## src/rtl/id_scan_display_if.sv

```systemverilog
// Bus between the id source / display consumer and id_scan_display.
// With ID_FREEZE_EN defined the bus also carries the freeze request.
interface id_scan_display_if;
  logic [3:0]  id;
`ifdef ID_FREEZE_EN
  logic        freeze;
`endif
  logic [6:0]  seg;
  logic [7:0]  an;
  logic [31:0] hist;
  logic        sample_tick;

`ifdef ID_FREEZE_EN
  modport master (output id, output freeze, input seg, input an, input hist, input sample_tick);
  modport slave  (input id, input freeze, output seg, output an, output hist, output sample_tick);
`else
  modport master (output id, input seg, input an, input hist, input sample_tick);
  modport slave  (input id, output seg, output an, output hist, output sample_tick);
`endif
endinterface

```

## src/rtl/id_scan_display.sv

```systemverilog
// Periodically captures an id digit stream into an 8-digit history and scans it
// onto a multiplexed active-low 7-segment display. Optional macro: ID_FREEZE_EN.
module id_scan_display #(
  parameter int SAMPLE_DIV = 4,
  parameter int SCAN_DIV   = 2
) (
  input  logic             clk,
  input  logic             reset,
  id_scan_display_if.slave bus
);

  localparam logic [7:0] SAMPLE_LAST = 8'(SAMPLE_DIV - 1);
  localparam logic [7:0] SCAN_LAST   = 8'(SCAN_DIV - 1);

  logic [7:0]  r_sample_cnt;
  logic [7:0]  r_scan_cnt;
  logic [2:0]  r_digit;
  logic [31:0] r_hist;
  logic        r_tick;
  logic [6:0]  r_seg;
  logic [7:0]  r_an;

  logic [3:0]  w_nib [8];
  logic        w_capture;
  logic        w_hold;
  logic        w_scan_wrap;
  logic [6:0]  w_seg_dec;

  generate
    for (genvar gi = 0; gi < 8; gi++) begin : g_nib
      assign w_nib[gi] = r_hist[4*gi +: 4];
    end
  endgenerate

  assign w_capture   = (r_sample_cnt == SAMPLE_LAST);
  assign w_scan_wrap = (r_scan_cnt == SCAN_LAST);

`ifdef ID_FREEZE_EN
  assign w_hold = bus.freeze;
`else
  assign w_hold = 1'b0;
`endif

  // Decode uses the pre-edge history, so a simultaneous capture shows next update
  always_comb begin
    w_seg_dec = 7'h7F;
    case (w_nib[r_digit])
      4'h0: w_seg_dec = 7'h40;
      4'h1: w_seg_dec = 7'h79;
      4'h2: w_seg_dec = 7'h24;
      4'h3: w_seg_dec = 7'h30;
      4'h4: w_seg_dec = 7'h19;
      4'h5: w_seg_dec = 7'h12;
      4'h6: w_seg_dec = 7'h02;
      4'h7: w_seg_dec = 7'h78;
      4'h8: w_seg_dec = 7'h00;
      4'h9: w_seg_dec = 7'h10;
      4'hA: w_seg_dec = 7'h08;
      4'hB: w_seg_dec = 7'h03;
      4'hC: w_seg_dec = 7'h46;
      4'hD: w_seg_dec = 7'h21;
      4'hE: w_seg_dec = 7'h06;
      4'hF: w_seg_dec = 7'h0E;
      default: w_seg_dec = 7'h7F;
    endcase
  end

  always_ff @(posedge clk) begin
    if (!reset) begin
      r_sample_cnt <= 8'd0;
      r_scan_cnt   <= 8'd0;
      r_digit      <= 3'd0;
      r_hist       <= 32'd0;
      r_tick       <= 1'b0;
      r_seg        <= 7'h7F;
      r_an         <= 8'hFF;
    end else begin
      r_sample_cnt <= w_capture ? 8'd0 : r_sample_cnt + 8'd1;
      if (w_capture && !w_hold) begin
        r_hist <= {r_hist[27:0], bus.id};
      end
      r_tick <= w_capture && !w_hold;

      if (w_scan_wrap) begin
        r_scan_cnt <= 8'd0;
        r_digit    <= r_digit + 3'd1;
      end else begin
        r_scan_cnt <= r_scan_cnt + 8'd1;
      end

      r_an  <= ~(8'b1 << r_digit);
      r_seg <= w_seg_dec;
    end
  end

  assign bus.seg         = r_seg;
  assign bus.an          = r_an;
  assign bus.hist        = r_hist;
  assign bus.sample_tick = r_tick;

endmodule

```

## src/flat_wrapper.sv

```systemverilog
// flat-port wrapper written by rule: the top's interface ports become plain ports
module id_scan_display_flat 
#(
  parameter int SAMPLE_DIV = 4,
  parameter int SCAN_DIV   = 2
)
  (clk, reset, bus_id, bus_seg, bus_an, bus_hist, bus_sample_tick);
  id_scan_display_if bus_i ();
  input  logic clk;
  input  logic reset;
  input wire logic [$bits(bus_i.id)-1:0] bus_id;
  output wire logic [$bits(bus_i.seg)-1:0] bus_seg;
  output wire logic [$bits(bus_i.an)-1:0] bus_an;
  output wire logic [$bits(bus_i.hist)-1:0] bus_hist;
  output wire logic [$bits(bus_i.sample_tick)-1:0] bus_sample_tick;
  assign bus_i.id = bus_id;
  assign bus_seg = bus_i.seg;
  assign bus_an = bus_i.an;
  assign bus_hist = bus_i.hist;
  assign bus_sample_tick = bus_i.sample_tick;
  id_scan_display #(.SAMPLE_DIV(SAMPLE_DIV), .SCAN_DIV(SCAN_DIV)) u_core (.clk(clk), .reset(reset), .bus(bus_i));
endmodule
```

## config.mk

```make
export PLATFORM = asap7
export DESIGN_NAME = id_scan_display_flat
export DESIGN_NICKNAME = d
export VERILOG_FILES = /design/src/rtl/id_scan_display_if.sv /design/src/rtl/id_scan_display.sv /design/src/flat_wrapper.sv
export SDC_FILE = /design/constraint.sdc
export NUM_CORES = 1
export LEC_CHECK = 0
export BUFFER_PORTS_ARGS = -buffer_cell BUFx2_ASAP7_75t_R
export CORE_UTILIZATION = 50
export CORNER = TC
export DETAILED_ROUTE_END_ITERATION = 7
export PLACE_DENSITY = 0.77
export SETUP_SLACK_MARGIN = 10.0
export SLEW_MARGIN = 20
export SYNTH_ARGS = -nofsm -noshare
export SYNTH_HDL_FRONTEND = slang
export SYNTH_SLANG_ARGS = --single-unit
```

## constraint.sdc

```tcl
# times in ps, capacitances in fF
create_clock -name clk -period 380 [get_ports clk]
set_clock_uncertainty 5 [all_clocks]
set_input_delay 57 -clock clk [delete_from_list [all_inputs] [get_ports clk]]
set_output_delay 57 -clock clk [all_outputs]
set_load 3 [all_outputs]
```

==> results.py, run 1 <==
metrics = {
    "outcome": {
        "status": "complete, no violations",
    },
    "clock_tree": {
        "ctsHtreeMaxLevel": 3,
        "cts.reportedPaths.clkPinSlew_ps": 38,
        "cts_buffer_depth": 2,
        "cts_root_buf": "BUFx2",
        "cts_tree": "done",
        "clk_latency_ps": 65,
        "cts_buffers": 9,
        "clock-sinks": 67,
        "cts_setup_buffers": 0,
    },
    "drt": {
        "drc": 0,
        "antenna_left": 0,
        "first_iter_violations": 88,
        "via_count": 2840,
        "firstDrtPassIters": 6,
        "drt_wl_total_um": 726,
        "via_per_inst": 6.20,
        "wl_per_cell_um": 1.59,
    },
    "worst_setup_path": {
        "rr_endpoint": "u_core.bus.seg[1]$_SDFF_PN1_",
        "crit_slowest_cell": "OR4x1",
        "startpoint_type": "register",
        "slowest_delay_ps": 64,
        "crit_chain": "BUFx3 > INVx4 > AND2x2 > AO221x1 > OR4x1 > NOR2x1 > AO21x1 > AO221x1",
        "crit_arrival_ps": 396,
        "cp_max_fo": 28,
        "r2r_cells": 8,
        "required_ps": 425,
        "endpoint_kind": "register",
        "crit_buf_inv": 2,
        "cpMostUsedCell": "AO221x1",
        "r2r_slack_ps": 30,
        "worstSetupPathType": "reg -> reg",
        "critPathTopFamily": "simple AND/OR/NAND/NOR gates",
        "reg2reg_from": "u_core.r_digit[1]$_SDFFE_PN0P_",
    },
    "floorplan": {
        "die_y_um": 11.4,
        "io_pins": 54,
        "fp.dieArea_sq_um": 129,
        "die_w_um": 11.4,
        "start_util_pct": 51.2,
        "num_rows": 34,
        "coreArea_sq_um": 85.8,
    },
    "grt": {
        "grt_pass1_wl_mm": 1.17,
        "gr-usage-all-layers_pct": 7.17,
        "first_global_vias": 2632,
        "gr-total-overflow": 0,
        "grt_max_degree": 29,
    },
    "synth": {
        "synth_most_common_cell": "DFFHQNx1",
        "syn_inst": 328,
        "synth_nets": 334,
        "netlist.area_leader.share_pct": 44.5,
        "synth_top_flop_cell": "DFFHQNx1",
        "async_reset_ff_share_pct": 0,
        "synth_top_area_cell": "DFFHQNx1",
        "synth_area_sq_um": 43.9,
        "synth.area.top_cells": "DFFHQNx1, OAI22x1, AND2x2",
        "synth_seq_cells": 67,
        "synth_commonest_cells": "DFFHQNx1, INVx1, AND2x2, OAI22x1, AO21x1",
        "yosysSeqAreaShare_pct": 44.5,
        "synth-warning-count": 1,
        "post_synth.cell_area_avg_sq_um": 0.134,
        "synth_cell_types": 33,
    },
    "final_layout": {
        "fill_cells": 467,
        "seq_area_sq_um": 19.5,
        "antenna_cells_inserted": 0,
        "fin_nets": 391,
        "final_area_sq_um": 50.9,
        "layout-drive-gt1-share_pct": 34.6,
        "syn2layout_area_growth_pct": 16.0,
        "multiInputGateArea_sq_um": 20.0,
    },
    "power_and_ir_drop": {
        "internal_power_uw": 357,
        "powerDensity_mw_per_mm2": 9580,
        "p_sw_share_pct": 26.9,
        "ir_drop_mv": 3.02,
        "clockPowerShare_pct": 35.5,
        "p_seq_share_pct": 45.9,
        "combPwrFrac_pct": 18.6,
        "switchingPower_uw": 131,
        "total_power_uw": 488,
        "leakagePower_uw": 0.0471,
    },
    "timing": {
        "rsz0062_at_grt": "false",
        "fin_setup_tns_ps": 0,
        "min_period_ps": 350,
        "hold_viol": 0,
        "fmax_mhz": 2860,
        "worst_slew_pin_slew_ps": 85.9,
        "holdWs_ps": 19.1,
        "setup_viol": 0,
        "finalCritPeriodShare_pct": 92.1,
        "slew_headroom_pct": 73.2,
        "finalMaxSlewViolations": 0,
    },
    "worst_hold_path": {
        "min_to": "u_core.r_sample_cnt[2]$_SDFF_PP0_",
        "worstHoldPathType": "in -> reg",
        "hold_depth": 2,
        "holdCritStartpoint": "reset",
    },
    "placed_design": {
        "place_congestion": 0.553,
        "dp_hpwl_um": 539,
        "place_area_sq_um": 48.5,
        "io_buffers": 53,
    },
    "flow_run": {
        "cap_viol_max_count": 0,
    },
}
-- metal layers --
metal  part of all wire [%]  track usage (%)  routed length, um
M7                        0                0                  0
M6                        0                0                  0
M5                      4.1             3.64                 30
M4                      8.8             2.68                 64
M3                       45             12.7                329
M2                       41             16.4                301
-- cells by family (layout without fill, tap and decap cells) --
family | count (synthesis) | after routing | share of synthesized area (%)
and+or+nand+nor | 112 | 112 | 23.8
buffers and inverters | 74 | 136 | 9.93
DFF | 67 | 67 | 44.5
AOI/OAI and AO/OA | 66 | 66 | 18.5
xor gates and xnor gates | 8 | 8 | 2.96
adders and majority gates | 1 | 1 | 0.299
-- state kept, by name (all words and copies together), names as in the netlist --
| name | flops |
|---|---|
| u_core.r_digit | 3 |
| u_core.r_sample_cnt | 8 |
| u_core.bus.an | 8 |
| u_core.bus.sample_tick | 1 |
| u_core.r_scan_cnt | 8 |
| u_core.bus.hist | 32 |
| u_core.bus.seg | 7 |
-- stage by stage --
stage	util, %	instances	worst slack (ps)
2_1_floorplan	-	328	81.8
3_3_place_gp	56.6	438	39.9
3_5_place_dp	56.6	438	35.3
4_1_cts	59.2	456	33.4
5_1_grt	59.4	458	20.6
6_report	59.4	458	29.9
-- power by group through the flow --
stage / sequential, uW / clock, uW / combinational [uW]
after floorplan: 233 / 0 / 82.1
after global placement: 233 / 0 / 88.9
after detailed placement: 233 / 0 / 90.1
after CTS: 224 / 175 / 90.6
after global routing: 224 / 181 / 95.0
final: 224 / 173 / 90.8
-- final cells by class --
cell class | instances | area share (%)
Clock buffer | 13 | 3.64
Timing Repair Buffer | 63 | 9.30
Sequential cell | 67 | 38.4
Multi-Input combinational cell | 187 | 39.3
Tap cell | 68 | 3.89
Inverter | 57 | 5.01
Clock inverter | 3 | 0.487
-- what timing repair did --
action	4_1_cts	5_1_grt
setup endpoints to repair	0	0
endpoints found under the hold margin	2	2
gates resized for setup	0	0
hold buffers	2	2
-- cell usage in the layout (no fill, tap or decap), types with 2 or more instances in the layout --
master / Yosys / layout
DFFHQNx1: 67 / 67
BUFx2: 12 / 66
INVx1: 55 / 55
AND2x2: 28 / 28
OAI22x1: 28 / 28
AO21x1: 22 / 21
AND3x1: 19 / 19
OR3x1: 15 / 15
NAND2x1: 10 / 10
NOR2x1: 10 / 10
AND4x1: 9 / 9
OR4x1: 7 / 7
OR2x2: 6 / 6
OAI21x1: 5 / 5
BUFx3: 0 / 5
XOR2x2: 4 / 4
AO221x1: 4 / 4
XNOR2x2: 3 / 3
OA21x2: 2 / 2
OA211x2: 2 / 2
AOI22x1: 2 / 2
NAND2x2: 2 / 2
AND2x4: 2 / 2
NOR3x1: 2 / 2
BUFx24: 0 / 2
INVx3: 0 / 2
-- worst max-delay path by stage --
stage                                   startpoint                           end  slack (ps)  cells past startpoint
global route        u_core.r_digit[1]$_SDFFE_PN0P_  u_core.bus.seg[1]$_SDFF_PN1_          21                      8
detailed placement  u_core.r_digit[1]$_SDFFE_PN0P_  u_core.bus.seg[1]$_SDFF_PN1_          35                      8
CTS                 u_core.r_digit[1]$_SDFFE_PN0P_  u_core.bus.seg[1]$_SDFF_PN1_          33                      8
finish              u_core.r_digit[1]$_SDFFE_PN0P_  u_core.bus.seg[1]$_SDFF_PN1_          30                      8
global placement    u_core.r_digit[1]$_SDFFE_PN0P_  u_core.bus.seg[1]$_SDFF_PN1_          40                      8
floorplan           u_core.r_digit[2]$_SDFFE_PN0P_  u_core.bus.seg[1]$_SDFF_PN1_          82                      8
No activity file was read; power rests on OpenSTA's default activity.
==> inputs of run 2 (changes only) <==
CORE_ASPECT_RATIO = 0.8   (was default)
GPL_ROUTABILITY_DRIVEN = 0   (was default)
==> results.py, run 2 (synthesized netlist as in run 1, its figures left out) <==
metrics = {
    "clock_tree": {
        "clock-sinks": 67,
        "cts.repair.resized": 0,
        "cts_setup_buffers": 0,
        "cts_buffer_depth": 2,
        "cts_buffers": 9,
        "cts.reportedPaths.clkPinSlew_ps": 32,
        "hold_buffers": 0,
        "clk_latency_ps": 61,
        "cts_root_buf": "BUFx2",
        "ctsHtreeMaxLevel": 3,
        "cts_tree": "done",
    },
    "worst_setup_path": {
        "rr_endpoint": "u_core.bus.seg[1]$_SDFF_PN1_",
        "critPathCapture": "u_core.bus.seg[1]$_SDFF_PN1_",
        "cp-startpoint": "u_core.r_digit[0]$_SDFFE_PN0P_",
        "critPathTopFamily": "simple AND/OR/NAND/NOR gates",
        "startpoint_type": "register",
        "endpoint_kind": "register",
        "worstSetupPathType": "reg -> reg",
        "cp_num_cells": 7,
        "slowest_delay_ps": 85,
        "cp_max_fo": 10,
        "crit_arrival_ps": 380,
        "crit_chain": "BUFx3 > AND2x2 > AO221x1 > OR4x1 > NOR2x1 > AO21x1 > AO221x1",
        "cpMostUsedCell": "AO221x1",
        "crit_slowest_cell": "DFFHQNx1",
        "required_ps": 423,
        "r2r_cells": 7,
        "crit_buf_inv": 1,
        "r2r_slack_ps": 43,
        "reg2reg_from": "u_core.r_digit[0]$_SDFFE_PN0P_",
    },
    "timing": {
        "min_period_ps": 337,
        "worst_slew_pin_slew_ps": 94.7,
        "final.setup.worst_slack_ps": 43.5,
        "fin_setup_tns_ps": 0,
        "holdWs_ps": 8.26,
        "rsz0062_at_grt": "false",
        "fmax_mhz": 2970,
        "hold_viol": 0,
        "finalCritPeriodShare_pct": 88.6,
        "setup_viol": 0,
        "slew_headroom_pct": 70.4,
        "finalMaxSlewViolations": 0,
    },
    "flow_run": {
        "cap_viol_max_count": 0,
    },
    "drt": {
        "drc": 0,
        "antenna_left": 0,
        "via_per_inst": 6.45,
        "drt_wl_total_um": 715,
        "first_iter_violations": 79,
        "firstDrtPassIters": 3,
        "via_count": 2890,
        "wl_per_cell_um": 1.60,
    },
    "placed_design": {
        "io_buffers": 53,
        "dp_hpwl_um": 542,
        "place_area_sq_um": 48.5,
        "dp_slack_ps": 47.1,
    },
    "worst_hold_path": {
        "worstHoldPathType": "in -> reg",
    },
    "final_layout": {
        "largest_register_ffs": 32,
        "final_area_sq_um": 49.8,
        "seq_area_sq_um": 19.5,
        "multiInputGateArea_sq_um": 20.0,
        "mostFrequentLayoutCells": "DFFHQNx1, BUFx2, INVx1",
        "layout-drive-gt1-share_pct": 34.3,
        "utilization_pct": 59.0,
        "fill_cells": 455,
        "layout_commonest_cell": "DFFHQNx1",
        "antenna_cells_inserted": 0,
        "fin_nets": 389,
        "syn2layout_area_growth_pct": 13.5,
    },
    "floorplan": {
        "num_rows": 30,
        "die_w_um": 12.5,
        "fp.dieArea_sq_um": 130,
        "start_util_pct": 52.0,
        "die_y_um": 10.4,
        "coreArea_sq_um": 84.4,
        "io_pins": 54,
    },
    "grt": {
        "gr-usage-all-layers_pct": 7.12,
        "gr-total-overflow": 0,
        "grt_max_degree": 20,
        "grt_pass1_wl_mm": 1.22,
        "first_global_vias": 2658,
    },
    "power_and_ir_drop": {
        "leakagePower_uw": 0.0459,
        "p_sw_share_pct": 28.3,
        "internal_power_uw": 308,
        "switchingPower_uw": 122,
        "ir_drop_mv": 3.48,
        "combPwrFrac_pct": 21.0,
        "clockPowerShare_pct": 26.7,
        "powerDensity_mw_per_mm2": 8630,
        "p_seq_share_pct": 52.4,
    },
    "outcome": {
        "status": "complete, no violations",
    },
}
==> run 2: worst min path at each step <==
| stage | start | endpoint | slack [ps] | depth (start not counted) |
|---|---|---|---|---|
| CTS | bus_id[1] | u_core.bus.hist[1]$_SDFFE_PN0P_ | 6 | 2 |
| global placement | u_core.bus.hist[31]$_SDFFE_PN0P_ | u_core.bus.hist[31]$_SDFFE_PN0P_ | 48 | 1 |
| finish | bus_id[0] | u_core.bus.hist[0]$_SDFFE_PN0P_ | 8 | 2 |
| detailed placement | u_core.bus.hist[28]$_SDFFE_PN0P_ | u_core.bus.hist[28]$_SDFFE_PN0P_ | 49 | 1 |
| global route | bus_id[2] | u_core.bus.hist[2]$_SDFFE_PN0P_ | 3 | 2 |
| floorplan | u_core.bus.hist[28]$_SDFFE_PN0P_ | u_core.bus.hist[28]$_SDFFE_PN0P_ | 46 | 1 |
==> run 2: final cells by class <==
type | instances | share of cell area, %
clock buffers | 15 | 2.46
clock inverters | 1 | 0.146
inverters | 57 | 5.12
multi-input cells | 187 | 40.2
flip-flops and latches | 67 | 39.2
well taps | 60 | 3.51
repair buffers | 61 | 9.39
==> run 2: per-layer routing <==
layer	wire, um	up-vias	track usage, %
M5	16	0	1.72
M3	313	160	12.2
M7	0	-	0
M4	67	26	3.44
M6	0	0	0
M2	318	1504	17.8
M1	-	1200	-
==> run 2: worst register-to-register path: cells and delay by family, from the launching register on <==
family          cells  stage delay (ps)
buf+inv             1               37
compound gates      3               78
simple gates        3              119
flops               1               85
==> run 2: power groups by stage <==
stage                     combinational, uW  clock [uW]  sequential [uW]
after floorplan                        82.1           0              233
after global placement                 89.8           0              234
after detailed placement               90.4           0              235
after CTS                              90.5         117              225
after global routing                   94.2         123              226
final                                  90.2         115              225
==> run 2: per-stage QoR <==
step	cells	power, uW
2_1_floorplan	328	315
3_3_place_gp	432	324
3_5_place_dp	432	325
4_1_cts	448	433
5_1_grt	448	443
6_report	448	430
==> inputs of run 3 (changes only) <==
GPL_TIMING_DRIVEN = 1   (was default)
RECOVER_POWER = 25   (was default)
==> results.py, run 3 (synthesized netlist as in run 1, its figures left out) <==
metrics = {
    "outcome": {
        "status": "complete, no violations",
    },
    "clock_tree": {
        "ctsHtreeMaxLevel": 3,
        "cts_root_buf": "BUFx2",
        "cts_buffers": 9,
        "hold_buffers": 0,
        "cts.repair.resized": 0,
        "cts_tree": "done",
        "clk_latency_ps": 61,
        "cts_setup_buffers": 0,
        "cts.reportedPaths.clkPinSlew_ps": 31,
        "clock-sinks": 67,
        "cts_buffer_depth": 2,
    },
    "worst_setup_path": {
        "startpoint_type": "register",
        "critPathTopFamily": "simple AND/OR/NAND/NOR gates",
        "crit_slowest_cell": "DFFHQNx1",
        "rr_endpoint": "u_core.bus.seg[1]$_SDFF_PN1_",
        "critPathCapture": "u_core.bus.seg[1]$_SDFF_PN1_",
        "required_ps": 423,
        "worstSetupPathType": "reg -> reg",
        "crit_arrival_ps": 384,
        "slowest_delay_ps": 81,
        "cp_max_fo": 15,
        "cp-startpoint": "u_core.r_digit[1]$_SDFFE_PN0P_",
        "r2r_slack_ps": 39,
        "reg2reg_from": "u_core.r_digit[1]$_SDFFE_PN0P_",
        "crit_chain": "BUFx2 > AND2x2 > AO21x1 > AOI22x1 > AND2x4 > AND3x2 > OR2x2 > AO221x1",
        "r2r_cells": 8,
        "crit_buf_inv": 1,
        "cp_num_cells": 8,
        "endpoint_kind": "register",
    },
    "timing": {
        "final.setup.worst_slack_ps": 39.1,
        "finalMaxSlewViolations": 0,
        "rsz0062_at_grt": "false",
        "fmax_mhz": 2930,
        "fin_setup_tns_ps": 0,
        "worst_slew_pin_slew_ps": 94.7,
        "finalCritPeriodShare_pct": 89.7,
        "setup_viol": 0,
        "holdWs_ps": 8.26,
        "hold_viol": 0,
        "min_period_ps": 341,
        "slew_headroom_pct": 70.4,
    },
    "floorplan": {
        "start_util_pct": 52.0,
        "fp.dieArea_sq_um": 130,
        "die_y_um": 10.4,
        "die_w_um": 12.5,
        "coreArea_sq_um": 84.4,
        "num_rows": 30,
        "io_pins": 54,
    },
    "drt": {
        "m4_length_um": 67,
        "firstDrtPassIters": 3,
        "drc": 0,
        "m2Wirelength_um": 318,
        "wl_per_cell_um": 1.60,
        "via_count": 2891,
        "drt_wl_total_um": 715,
        "via_per_inst": 6.45,
        "route.m3.wl_um": 313,
        "antenna_left": 0,
        "first_iter_violations": 79,
    },
    "final_layout": {
        "syn2layout_area_growth_pct": 13.4,
        "layout-drive-gt1-share_pct": 34.3,
        "fill_cells": 453,
        "largest_register_ffs": 32,
        "antenna_cells_inserted": 0,
        "layout_commonest_cell": "BUFx2",
        "fin_nets": 389,
        "mostFrequentLayoutCells": "BUFx2, DFFHQNx1, INVx1",
        "multiInputGateArea_sq_um": 20.0,
        "final_cells": 448,
        "seq_area_sq_um": 19.5,
        "utilization_pct": 59.0,
    },
    "grt": {
        "grt_max_degree": 20,
        "gr-total-overflow": 0,
        "gr-usage-all-layers_pct": 7.12,
        "grt_pass1_wl_mm": 1.22,
        "first_global_vias": 2658,
    },
    "flow_run": {
        "cap_viol_max_count": 0,
    },
    "power_and_ir_drop": {
        "powerDensity_mw_per_mm2": 8630,
        "ir_drop_mv": 3.48,
        "leakagePower_uw": 0.0458,
    },
    "placed_design": {
        "dp_slack_ps": 47.1,
        "io_buffers": 53,
        "dp_hpwl_um": 542,
        "place_inst": 432,
    },
    "worst_hold_path": {
        "worstHoldPathType": "in -> reg",
    },
}
==> run 3: area by class of cell <==
class | count | area share [%]
multi-input combinational | 187 | 40.2
sequential | 67 | 39.2
timing repair buffer | 61 | 9.31
inverter | 57 | 5.12
tap | 60 | 3.51
clock buffer | 15 | 2.46
clock inverter | 1 | 0.146
==> run 3: where the power goes <==
group          switching (uW)  total [uW]  internal (uW)
combinational            47.6        90.0           42.4
sequential               5.91         225            219
clock                    68.2         115           46.6
total                     122         430            308
==> run 3: worst min path at each step <==
stage	cells after the start	slack, ps	from	endpoint
2_1_floorplan	1	46	u_core.bus.hist[28]$_SDFFE_PN0P_	u_core.bus.hist[28]$_SDFFE_PN0P_
4_1_cts	2	6	bus_id[1]	u_core.bus.hist[1]$_SDFFE_PN0P_
3_3_place_gp	1	48	u_core.bus.hist[31]$_SDFFE_PN0P_	u_core.bus.hist[31]$_SDFFE_PN0P_
3_5_place_dp	1	49	u_core.bus.hist[28]$_SDFFE_PN0P_	u_core.bus.hist[28]$_SDFFE_PN0P_
6_report	2	8	bus_id[0]	u_core.bus.hist[0]$_SDFFE_PN0P_
5_1_grt	2	3	bus_id[2]	u_core.bus.hist[2]$_SDFFE_PN0P_
==> run 3: routing by layer <==
metal	global-route usage, %	share of wire [%]	vias to the layer above
M4	3.44	9.4	26
M3	12.2	44	160
M5	1.72	2.2	0
M1	-	-	1200
M6	0	0	0
M7	0	0	-
M2	17.8	44	1505
==> run 3: per-stage QoR <==
stage / power [uW] / area (sq um)
global placement: 324 / 48.5
finish: 430 / 49.8
global route: 442 / 49.8
CTS: 433 / 49.8
floorplan: 315 / 43.9
detailed placement: 325 / 48.5
